[src/rtl/lsu_pkg.sv]
// lsu_pkg: shared constants and state type for the load/store initiator
package lsu_pkg;
  localparam logic [2:0] F3_B  = 3'b000;
  localparam logic [2:0] F3_H  = 3'b001;
  localparam logic [2:0] F3_W  = 3'b010;
  localparam logic [2:0] F3_BU = 3'b100;
  localparam logic [2:0] F3_HU = 3'b101;
  localparam int DW  = 32;
  localparam int BEW = DW / 8;
  typedef enum logic [1:0] {S_IDLE, S_REQ, S_WAIT, S_DONE} state_t;
endpackage

[src/rtl/load_extend.sv]
// load_extend: selects the addressed byte/half of a read word and sign/zero-extends it
module load_extend
  import lsu_pkg::*;
(
  input  logic [DW-1:0] rdata,
  input  logic [1:0]    offset,
  input  logic [2:0]    funct3,
  output logic [DW-1:0] data
);
  logic [7:0]  b;
  logic [15:0] h;
  assign b = rdata[{offset, 3'b000} +: 8];
  assign h = offset[1] ? rdata[31:16] : rdata[15:0];
  // unknown encodings never reach here, but return 0 rather than garbage
  always_comb
    data = funct3 == F3_B  ? {{24{b[7]}}, b}  :
           funct3 == F3_H  ? {{16{h[15]}}, h} :
           funct3 == F3_BU ? {24'b0, b}       :
           funct3 == F3_HU ? {16'b0, h}       :
           funct3 == F3_W  ? rdata            : '0;
endmodule

[src/rtl/load_store_initiator.sv]
// load_store_initiator: MEM-stage req/gnt+rvalid bus initiator with byte enables and load extension
module load_store_initiator
  import lsu_pkg::*;
#(
  parameter int TIMEOUT_CYCLES = 64
) (
  input  logic          clk,
  input  logic          rst,
  input  logic          MemReadM,
  input  logic          MemWriteM,
  input  logic [2:0]    Funct3M,
  input  logic [31:0]   ALU_ResultM,
  input  logic [31:0]   WriteDataM,
  output logic          StallM,
  output logic [31:0]   LoadDataM,
  output logic          LoadDoneM,
  output logic          AccessFaultM,
  output logic          BusErrM,
  output logic          bus_req,
  output logic          bus_we,
  output logic [31:0]   bus_addr,
  output logic [BEW-1:0] bus_be,
  output logic [DW-1:0] bus_wdata,
  input  logic          bus_gnt,
  input  logic          bus_rvalid,
  input  logic [DW-1:0] bus_rdata
);
  localparam int CW = $clog2(TIMEOUT_CYCLES + 1);
  state_t state, nxt;
  logic [CW-1:0] cnt;
  logic [2:0] f3_q;
  logic [1:0] off_q;
  logic access, legal_f3, misal, ok, launch, rd_done, wr_done, timeout, bus_err;
  logic [3:0] be;
  logic [31:0] wdata, ext;
  assign access   = MemReadM | MemWriteM;
  assign legal_f3 = MemWriteM ? Funct3M inside {F3_B, F3_H, F3_W} : Funct3M inside {F3_B, F3_H, F3_W, F3_BU, F3_HU};
  assign misal    = (Funct3M[1:0] == 2'b01 && ALU_ResultM[0]) || (Funct3M[1:0] == 2'b10 && |ALU_ResultM[1:0]);
  assign ok       = legal_f3 & ~misal;
  assign launch   = state == S_IDLE && access && ok;
  assign rd_done  = ((state == S_REQ && bus_gnt && !bus_we) || state == S_WAIT) && bus_rvalid;
  assign wr_done  = state == S_REQ && bus_gnt && bus_we;
  assign timeout  = (state == S_REQ || state == S_WAIT) && cnt == CW'(TIMEOUT_CYCLES - 1);
  assign bus_err  = timeout & ~rd_done & ~wr_done;
  assign bus_req  = state == S_REQ;
  assign StallM   = ~rst & (launch | state == S_REQ | state == S_WAIT);
  assign AccessFaultM = ~rst & state == S_IDLE & access & ~ok;
  // store lane replication and byte enables; loads always fetch the whole word
  always_comb begin
    wdata = Funct3M[1:0] == 2'b00 ? {4{WriteDataM[7:0]}} : Funct3M[1:0] == 2'b01 ? {2{WriteDataM[15:0]}} : WriteDataM;
    be    = !MemWriteM ? 4'b1111 : Funct3M[1:0] == 2'b00 ? 4'b0001 << ALU_ResultM[1:0] :
            Funct3M[1:0] == 2'b01 ? (ALU_ResultM[1] ? 4'b1100 : 4'b0011) : 4'b1111;
  end
  // completion (data or timeout) wins over a plain grant; DONE always returns to IDLE
  always_comb begin
    nxt = state;
    if (state == S_IDLE) nxt = launch ? S_REQ : S_IDLE;
    else if (state == S_DONE) nxt = S_IDLE;
    else if (rd_done || wr_done || timeout) nxt = S_DONE;
    else if (state == S_REQ && bus_gnt) nxt = S_WAIT;
  end
  load_extend u_ext (.rdata(bus_rdata), .offset(off_q), .funct3(f3_q), .data(ext));
  // state, latched request, timeout counter and registered completion outputs
  always_ff @(posedge clk or posedge rst)
    if (rst) begin
      state     <= S_IDLE;
      cnt       <= '0;
      f3_q      <= '0;
      off_q     <= '0;
      bus_we    <= 1'b0;
      bus_addr  <= '0;
      bus_be    <= '0;
      bus_wdata <= '0;
      LoadDoneM <= 1'b0;
      BusErrM   <= 1'b0;
      LoadDataM <= '0;
    end else begin
      state     <= nxt;
      cnt       <= state == S_IDLE ? '0 : cnt + 1'b1;
      LoadDoneM <= nxt == S_DONE;
      BusErrM   <= nxt == S_DONE && bus_err;
      LoadDataM <= nxt == S_DONE && rd_done ? ext : '0;
      if (launch) begin
        f3_q      <= Funct3M;
        off_q     <= ALU_ResultM[1:0];
        bus_we    <= MemWriteM;
        bus_addr  <= {2'b00, ALU_ResultM[31:2]};
        bus_be    <= be;
        bus_wdata <= wdata;
      end
    end
endmodule

[config.mk]
export PLATFORM = asap7
export DESIGN_NAME = load_store_initiator
export DESIGN_NICKNAME = d
export VERILOG_FILES = /design/src/rtl/lsu_pkg.sv /design/src/rtl/load_extend.sv /design/src/rtl/load_store_initiator.sv
export SDC_FILE = /design/constraint.sdc
export NUM_CORES = 1
export LEC_CHECK = 0
export BUFFER_PORTS_ARGS = -buffer_cell BUFx2_ASAP7_75t_R
export CORE_MARGIN = 2.5
export CORE_UTILIZATION = 54
export CORNER = TC
export CTS_CLUSTER_DIAMETER = 10
export CTS_CLUSTER_SIZE = 20
export DETAILED_ROUTE_END_ITERATION = 16
export GPL_TIMING_DRIVEN = 0
export HOLD_SLACK_MARGIN = 10.0
export PLACE_DENSITY = 0.83
export SETUP_SLACK_MARGIN = 50.0
export SLEW_MARGIN = 20
export SYNTH_ARGS = -nofsm -noshare
export SYNTH_HDL_FRONTEND = slang
export SYNTH_SLANG_ARGS = --single-unit
export TNS_END_PERCENT = 50
[constraint.sdc]
# times in ps, capacitances in fF
create_clock -name clk -period 540 [get_ports clk]
set_input_delay 27 -clock clk [delete_from_list [all_inputs] [get_ports clk]]
set_output_delay 27 -clock clk [all_outputs]
set_load 1 [all_outputs]
==> results.cfg, run 1 <==
[floorplanning]
die_width_um = 18.1
die-area_sq_um = 328
chipHeight_um = 18.1
placementRows = 47
io-pin-count = 211
coreArea_sq_um = 166
initial_utilization = 0.559

[synthesis]
avgSynthCellArea_sq_um = 0.137
ys_types = 33
ys_ff_latch = 115
synth_top_area_frac = 0.470
synth_warnings = 1
syn_inst = 677
syn_area_sq_um = 92.8
yosys.area.top_type = DFFASRHQNx1
ys_seq_area_frac = 0.470
synthTopCellsByArea = DFFASRHQNx1 47%, OA21x2 10%, INVx1 6.0%

[cells_and_area]
fin_nets = 1345
ff_latch_area_sq_um = 43.6
multi_input_comb_area_sq_um = 39.0
stdcell_count = 1347
fill_cells = 666
n_antenna_cell = 0
areaGrowthSynthToFinish_pct = 48.3
utilization = 0.830
drive_above_1_share = 0.567

[critical_path]
path_delay_family = simple AND/OR/NAND/NOR gates
required_ps = 513
path_max_fanout = 10
path_buf_inv = 2
slowest_stage = DFFASRHQNx1
cp_slowest_stage_delay_ps = 78
critPathArrivalTime_ps = 350
crit_type = register to output port
crit_chain = NAND2x1 -> AOI221x1 -> BUFx3 -> OR2x2 -> AND2x2 -> BUFx2
cp-end-kind = output port
cp-start-kind = register

[drt]
drt_iter0_drc = 261
avgViaCountPerCell = 6.66
routedWlPerCell_um = 2.30
dr.pass1.iters = 4
drc_errors = 0
wl_um = 3100
drtAntennaViolNets = 0
vias = 8970

[clocking]
cts_buffer_depth = 2
clk_latency_ps = 83
cts_max_level = 4
numCtsBuffers = 17
clkSlewWorstSetupHoldPaths_ps = 15
root_buffer = BUFx4
cts_resized = 0
cts_tree = done
cts_num_sinks = 115

[placement]
place_congestion = 0.568
dp_cells = 1094
dp_hpwl_um = 2050
portBuffers = 206

[power]
power_density_nw_per_um2 = 9410
leakage_nw = 110
max-vdd-ir-drop_uv = 3470

[outcome]
outcome = complete, no violations

[global_routing]
overflow = 0
track_usage = 0.113
grt_pass1_wl_um = 4660
grt_pass1_vias = 8552
grt_max_degree = 51

[timing]
min_period_ps = 377
finalCritPeriodShare = 0.698
worst_clock_skew_ps = 5.09
finalHoldViolCount = 0
rsz0062_at_grt = false
max_freq_ghz = 2.65
setup_tns_ps = 0
worst_slew_margin_rel = 0.621
worst_pin_slew_ps = 121
slew_violations = 0
finalSetupViolations = 0

[hold_path]
hold_path_class = input pin to register

[run]
cap_violations = 0
[path summary, 6_finish.rpt]
kind	startpoint	endpoint	slack (ps)	cells past startpoint
min in group asynchronous	rst	bus_addr[18]	18	6
worst min-delay path	ALU_ResultM[23]	bus_addr[21]	15	5
worst max-delay path	state[1]	StallM	163	6
max in group asynchronous	rst	cnt[4]	435	7
worst min register to register	bus_be[2]	bus_be[2]	58	1
worst max register to register	state[1]	bus_wdata[21]	214	7
[synth_stat cells (all sizes together)]
cell type,instances
AND4,4
AND3,8
AOI22,2
AO21,24
AND5,4
OAI21,1
NOR2,2
OA21,94
AO211,2
AO22,1
NAND2,54
NOR3,2
OR4,2
TIEHI,1
XOR2,2
AO32,33
AO221,2
AOI211,6
BUF,50
AOI21,25
AOI221,1
OR3,12
DFFASRHQN,115
OR5,1
OR2,43
OA211,27
AND2,30
TIELO,1
INV,128
[state kept, by name, indices dropped and copies added (netlist names)]
name	flops
f3_q	3
bus_we	1
state	2
LoadDataM	32
off_q	2
BusErrM	1
bus_be	4
bus_addr	30
bus_wdata	32
cnt	7
LoadDoneM	1
[placed cells by master (no fill, tap or decap), types with 2 or more instances in the layout]
cell         count
INVx1          127
NAND2x1         54
INVx3            5
TIEHIx1        115
BUFx8            2
OA211x2         27
AOI211x1         6
OR4x1            2
NOR3x1           2
BUFx10          18
BUFx12f          2
AO32x1          33
DFFASRHQNx1    115
BUFx6f           4
AND3x1           8
AO21x1          24
OR3x1           12
INVx4            2
BUFx24           2
AOI22x1          2
BUFx2          467
AND2x2          30
TIELOx1          2
OA21x2          94
BUFx3            7
OR2x2           43
XOR2x2           2
AO221x1          2
NOR2x1           2
AND4x1           4
AO211x2          2
AND5x1           4
AOI21x1         25
[layout make-up]
class | count | share of cell area
timing repair buffer | 429 | 0.233
multi-input combinational | 382 | 0.284
clock buffer | 25 | 0.0321
tie | 117 | 0.0372
tap | 94 | 0.0199
inverter | 128 | 0.0410
sequential | 115 | 0.317
clock inverter | 7 | 0.00403
buffer | 50 | 0.0324
[cells by family (layout without fill, tap and decap cells)]
kind of cell           count (synthesis)  in the layout  synth area share
AO/OA/AOI/OAI                        218            218             0.260
buffers and inverters                178            639             0.108
AND/OR/NAND/NOR                      162            162             0.157
flip-flops                           115            115             0.470
other                                  2            117          0.000943
XOR/XNOR                               2              2           0.00346
[report_power, final]
part	switching (W)	internal (W)	total [W]
Combinational	0.000300	0.000309	0.000609
Clock	0.000109	0.000169	0.000279
Sequential	0.0000502	0.000356	0.000406
Total	0.000460	0.000834	0.00129
[tightest hold or removal path, delay by kind of cell]
kind / cells / cell delay, ps
AO/OA/AOI/OAI: 1 / 16
buffers and inverters: 3 / 49
AND/OR/NAND/NOR: 1 / 21
[layer usage]
metal / part of all wire / wire (um) / up-vias / track usage
M4: 0.16 / 490 / 164 / 0.0590
M6: 0 / 0 / 2 / 0
M3: 0.50 / 1560 / 935 / 0.242
M1: - / - / 3248 / -
M2: 0.28 / 862 / 4619 / 0.206
M7: 0.00032 / 1 / - / 0
M5: 0.059 / 184 / 2 / 0.0423
[timing repair]
action                    CTS  global route
hold buffers              221             0
hold endpoints to repair  174             0
setup buffers               0             0
[per-stage QoR]
stage               setup slack (ps)  cell area [sq um]  power (W)  hold slack, ps
floorplan                        238               97.8   0.000800            37.1
global placement                 131                116   0.000961            57.6
detailed placement               237                116   0.000969            43.5
CTS                              163                138    0.00128            12.0
global route                     146                138    0.00133            10.5
finish                           163                138    0.00129            15.0
Power figures use the tool's default switching activity.
==> run 2: changes to the inputs <==
- ABC_AREA: unset -> 1
- clock period: 540 -> 370 ps (I/O delays scaled with it)
==> results.cfg, run 2 <==
[drt]
vias = 9859
dr.max_layer_used = M6
routedWlPerCell_um = 2.43
wl_m2_um = 926
wl_m4_um = 557
drt_iter0_drc = 258
drtAntennaViolNets = 0
avgViaCountPerCell = 6.61
dr.pass1.iters = 4
wl_um = 3620
routed-wl-m3_um = 1920
drc_errors = 0

[timing]
worst_pin_slew_ps = 176
max_freq_ghz = 3.20
worst_clock_skew_ps = 4.63
finalHoldViolCount = 0
min_period_ps = 312
setup_slack_ps = 57.8
setup_tns_ps = 0
finalCritPeriodShare = 0.844
slew_violations = 0
worst_slew_margin_rel = 0.449
rsz0062_at_grt = false
finalSetupViolations = 0

[power]
max-vdd-ir-drop_uv = 5000
power.switching_w = 0.000846
switching_share = 0.403
comb_power_share = 0.513
p_int_w = 0.00125
seqPwrFrac = 0.294
power_density_nw_per_um2 = 14100
pwr-share-clk = 0.193
leakage_nw = 120
total_power_w = 0.00210

[floorplanning]
coreArea_sq_um = 171
die-area_sq_um = 334
io-pin-count = 211
chipHeight_um = 18.3
die_width_um = 18.3
placementRows = 48
initial_utilization = 0.557

[synthesis]
ys_ff_latch = 115
synth_top_area_frac = 0.459
syn_area_sq_um = 95.0
ys_types = 32
ys_seq_area_frac = 0.459
yosys.area.top_type = DFFASRHQNx1
synth_common_cells = 136 x INVx1, 115 x DFFASRHQNx1, 94 x NAND2x1
avgSynthCellArea_sq_um = 0.138
synth_most_common_cell = INVx1
ys_async_sr_fraction = 1.00
syn_inst = 688
synthTopCellsByArea = DFFASRHQNx1 46%, NAND2x1 8.7%, OAI21x1 8.5%
synth_warnings = 1
synth_flop_cell = DFFASRHQNx1

[placement]
dp_hpwl_um = 1990
portBuffers = 207
place_congestion = 0.558
dp_slack_ps = 78.1
dp_cells = 1108

[global_routing]
overflow = 0
grt_pass1_vias = 8564
track_usage = 0.109
grt_pass1_wl_um = 4660
grt_max_degree = 43

[critical_path]
required_ps = 433
critPathArrivalTime_ps = 376
path_max_fanout = 10
crit_start = state[0]
reg2reg_depth = 9
rrSetupSlack_ps = 58
r2r-end = LoadDataM[4]
cp-start-kind = register
crit_type = register to register
crit-reg2reg-launch = state[0]
cp-end-kind = register
crit_end = LoadDataM[4]

[cells_and_area]
layout.cells.most_common_list = 571 x BUFx2, 135 x INVx1, 115 x DFFASRHQNx1, 115 x TIEHIx1, 94 x NAND2x1
top_regs = LoadDataM x32, bus_wdata x32, bus_addr x30
drive_above_1_share = 0.520
ff_latch_area_sq_um = 43.6
stdcell_count = 1491
fill_cells = 542
areaGrowthSynthToFinish_pct = 57.1
fin_nets = 1487
multi_input_comb_area_sq_um = 40.0
utilization = 0.874
n_antenna_cell = 0
layout_commonest_cell = BUFx2

[clocking]
cts_resized = 0
cts_tree = done
clk_latency_ps = 83
cts_buffer_depth = 2
numCtsBuffers = 17
clkSlewWorstSetupHoldPaths_ps = 15
cts_max_level = 4
cts_num_sinks = 115
root_buffer = BUFx4

[outcome]
outcome = complete, no violations

[hold_path]
hold_path_class = input pin to register

[run]
cap_violations = 0
## run 2: cell types whose count changed after synthesis, sizes merged, moves of 5 or more
cell	before	now
OA211	27	10
AOI211	6	1
AO32	33	0
OA21	94	54
AND2	30	15
NAND2	54	95
AND3	8	26
OR2	43	0
AOI22	2	7
NOR2	2	17
AOI21	25	58
INV	128	140
BUF	50	43
OAI21	1	69
## run 2: worst min-delay path by stage
stage | cells after the start | slack [ps] | to | from
6_report | 6 | 13 | LoadDataM[23] | bus_rdata[23]
4_1_cts | 4 | -25 | bus_wdata[25] | WriteDataM[25]
2_1_floorplan | 2 | 24 | LoadDataM[0] | bus_rdata[0]
5_1_grt | 6 | 10 | LoadDataM[23] | bus_rdata[23]
3_5_place_dp | 3 | 44 | bus_addr[11] | ALU_ResultM[13]
3_3_place_gp | 3 | 43 | bus_addr[25] | ALU_ResultM[27]
## run 2: layout make-up
class	instances	area share
Sequential cell	115	0.292
Tap cell	96	0.0188
Buffer	43	0.0345
Clock inverter	14	0.00860
Timing Repair Buffer	560	0.278
Clock buffer	18	0.0239
Inverter	140	0.0417
Tie cell	117	0.0343
Multi-Input combinational cell	388	0.268
## run 2: worst max-delay path: stages (launching register included)
cell         delay, ps
DFFASRHQNx1         71
BUFx3               32
INVx1               14
NAND3x1             17
OAI21x1             20
AND2x2              25
INVx1               25
BUFx3               44
AOI21x1             19
BUFx2               22
## run 2: kinds of logic (layout without fill, tap and decap cells)
group / count (synthesis) / count (layout) / synth area share
buffers and inverters: 183 / 775 / 0.119
flip-flops: 115 / 115 / 0.459
AO/OA/AOI/OAI: 223 / 223 / 0.264
AND/OR/NAND/NOR: 164 / 164 / 0.156
XOR/XNOR: 1 / 1 / 0.00169
other: 2 / 117 / 0.000921
## run 2: what timing repair did
item                                    4_1_cts  5_1_grt
setup buffers                                 2        2
endpoints found under the setup margin        2        6
pin swaps                                     0        1
endpoints found under the hold margin       155       51
hold buffers                                231      116
## run 2: per-stage QoR
stage / hold WS, ps / cell area (sq um)
final: 12.7 / 149
after global routing: 9.92 / 149
after CTS: -25.5 / 141
after detailed placement: 43.8 / 119
after global placement: 43.3 / 118
after floorplan: 24.4 / 100
## run 2: power groups by stage
stage | Clock, W | Sequential, W | Combinational, W
floorplan | 0 | 0.000602 | 0.000613
global placement | 0 | 0.000613 | 0.000840
detailed placement | 0 | 0.000614 | 0.000853
CTS | 0.000398 | 0.000606 | 0.000985
global route | 0.000415 | 0.000621 | 0.00112
finish | 0.000405 | 0.000617 | 0.00108
## run 2: layer usage
| metal | global-route usage | vias up |
|---|---|---|
| M7 | 0 | - |
| M6 | 0 | 0 |
| M5 | 0.0447 | 2 |
| M4 | 0.0651 | 201 |
| M3 | 0.231 | 1076 |
| M2 | 0.192 | 5139 |
| M1 | - | 3441 |
==> run 3: changes to the inputs <==
- ABC_AREA: 1 -> 0
- clock period: 370 -> 320 ps (I/O delays scaled with it)
==> results.cfg, run 3 (synthesis gave the netlist of run 1 again) <==
[cells_and_area]
layout_commonest_cell = BUFx2
fin_nets = 1426
top_regs = LoadDataM x32, bus_wdata x32, bus_addr x30
n_antenna_cell = 0
areaGrowthSynthToFinish_pct = 56.2
drive_above_1_share = 0.597
stdcell_count = 1428
fill_cells = 564
layout.cells.most_common_list = 522 x BUFx2, 125 x INVx1, 115 x DFFASRHQNx1, 115 x TIEHIx1, 94 x OA21x2
final_area_sq_um = 145
utilization = 0.874

[timing]
finalCritPeriodShare = 0.951
finalHoldViolCount = 0
min_period_ps = 304
slew_violations = 0
rsz0062_at_grt = true
worst_slew_margin_rel = 0.629
finalSetupViolations = 0
worst_pin_slew_ps = 119
worst_clock_skew_ps = 7.06
max_freq_ghz = 3.28
setup_tns_ps = 0

[critical_path]
crit_start = state[1]
required_ps = 384
cp-start-kind = register
cp-end-kind = register
rrSetupSlack_ps = 16
crit-reg2reg-launch = state[1]
critPathArrivalTime_ps = 369
crit_type = register to register
reg2reg_depth = 9
r2r-end = bus_addr[12]
crit_end = bus_addr[12]
path_max_fanout = 10

[drt]
routed-wl-m3_um = 1800
avgViaCountPerCell = 6.99
drtAntennaViolNets = 0
vias = 9975
drc_errors = 0
dr.pass1.iters = 4
wl_m4_um = 583
routedWlPerCell_um = 2.47
wl_um = 3520
drt_iter0_drc = 300
wl_m2_um = 923

[power]
comb_power_share = 0.490
max-vdd-ir-drop_uv = 6980
p_int_w = 0.00147
power.switching_w = 0.000820
seqPwrFrac = 0.300
power_density_nw_per_um2 = 15800
leakage_nw = 120
switching_share = 0.358
pwr-share-clk = 0.210

[clocking]
cts_buffer_depth = 2
clkSlewWorstSetupHoldPaths_ps = 14
root_buffer = BUFx4
cts_max_level = 4
numCtsBuffers = 17
cts_num_sinks = 115
cts_tree = done
clk_latency_ps = 85

[outcome]
outcome = complete, no violations

[floorplanning]
coreArea_sq_um = 166
io-pin-count = 211
initial_utilization = 0.559
placementRows = 47
die-area_sq_um = 328
die_width_um = 18.1
chipHeight_um = 18.1

[placement]
portBuffers = 206
postPlaceCellArea_sq_um = 116
dp_hpwl_um = 2030
place_congestion = 0.574
dp_cells = 1094

[global_routing]
grt_pass1_wl_um = 4680
grt_pass1_vias = 8621
overflow = 0
grt_max_degree = 48
track_usage = 0.114

[hold_path]
hold_path_class = input pin to register

[run]
cap_violations = 0
[run 3: cell types whose count changed in the layout (fill, tap and decap cells not counted), sizes merged, moves of 17 or more]
cell,change
AND3,-18
OA211,+17
AO32,+33
BUF,-35
OAI21,-68
INV,-20
OA21,+40
NAND2,-41
AOI21,-33
OR2,+43
[run 3: area by class of cell]
| cell class | instances | area [sq um] | area share |
|---|---|---|---|
| Buffer | 50 | 4.80 | 0.0331 |
| Clock buffer | 26 | 4.55 | 0.0314 |
| Clock inverter | 6 | 0.496 | 0.00342 |
| Inverter | 128 | 5.69 | 0.0392 |
| Multi-Input combinational cell | 382 | 39.3 | 0.271 |
| Sequential cell | 115 | 43.6 | 0.301 |
| Tap cell | 94 | 2.74 | 0.0189 |
| Tie cell | 117 | 5.12 | 0.0353 |
| Timing Repair Buffer | 510 | 38.6 | 0.267 |
[run 3: how the worst min path moves through the flow]
stage | from | endpoint | slack, ps | depth (start not counted)
global route | Funct3M[2] | f3_q[2] | 10 | 5
detailed placement | rst | bus_addr[29] | 35 | 2
global placement | Funct3M[2] | f3_q[2] | 46 | 2
finish | WriteDataM[12] | bus_wdata[12] | 12 | 5
floorplan | bus_rdata[6] | LoadDataM[6] | 26 | 1
CTS | bus_rvalid | LoadDataM[2] | -15 | 3
[run 3: critical path: stages, from the launching register on]
cell and delay [ps]:
DFFASRHQNx1 72, NAND2x2 22, BUFx3 21, BUFx4f 21
AO221x1 25, BUFx6f 22, BUFx2 26, BUFx4f 27
OR2x2 23, OA21x2 21
[run 3: power groups by stage]
stage | Combinational, W | Clock, W | Sequential [W]
6_report | 0.00112 | 0.000482 | 0.000688
5_1_grt | 0.00116 | 0.000495 | 0.000693
4_1_cts | 0.00104 | 0.000476 | 0.000679
3_5_place_dp | 0.000945 | 0 | 0.000689
3_3_place_gp | 0.000935 | 0 | 0.000687
2_1_floorplan | 0.000671 | 0 | 0.000679
[run 3: timing repair]
| action | CTS | global route |
|---|---|---|
| hold buffers | 229 | 48 |
| setup endpoints to repair | 96 | 49 |
| gates resized for setup | 12 | 22 |
| setup buffers | 8 | 12 |
| endpoints found under the hold margin | 222 | 62 |
| pin swaps | 4 | 7 |
| cloned | 0 | 5 |
[run 3: routing by layer]
metal | vias up | GRT usage | share of wire
M4 | 231 | 0.0573 | 0.17
M7 | - | 0 | 0
M6 | 0 | 0 | 0
M1 | 3410 | - | -
M2 | 5121 | 0.211 | 0.26
M5 | 2 | 0.0445 | 0.062
M3 | 1211 | 0.241 | 0.51
[run 3: per-stage QoR]
step           worst slack, ps  power [W]  hold WS (ps)
2_1_floorplan             45.4    0.00135          26.1
3_3_place_gp              18.5    0.00162          46.2
3_5_place_dp              13.4    0.00163          34.7
4_1_cts                   21.3    0.00219         -15.5
5_1_grt                   7.48    0.00235          10.5
6_report                  15.5    0.00229          12.1
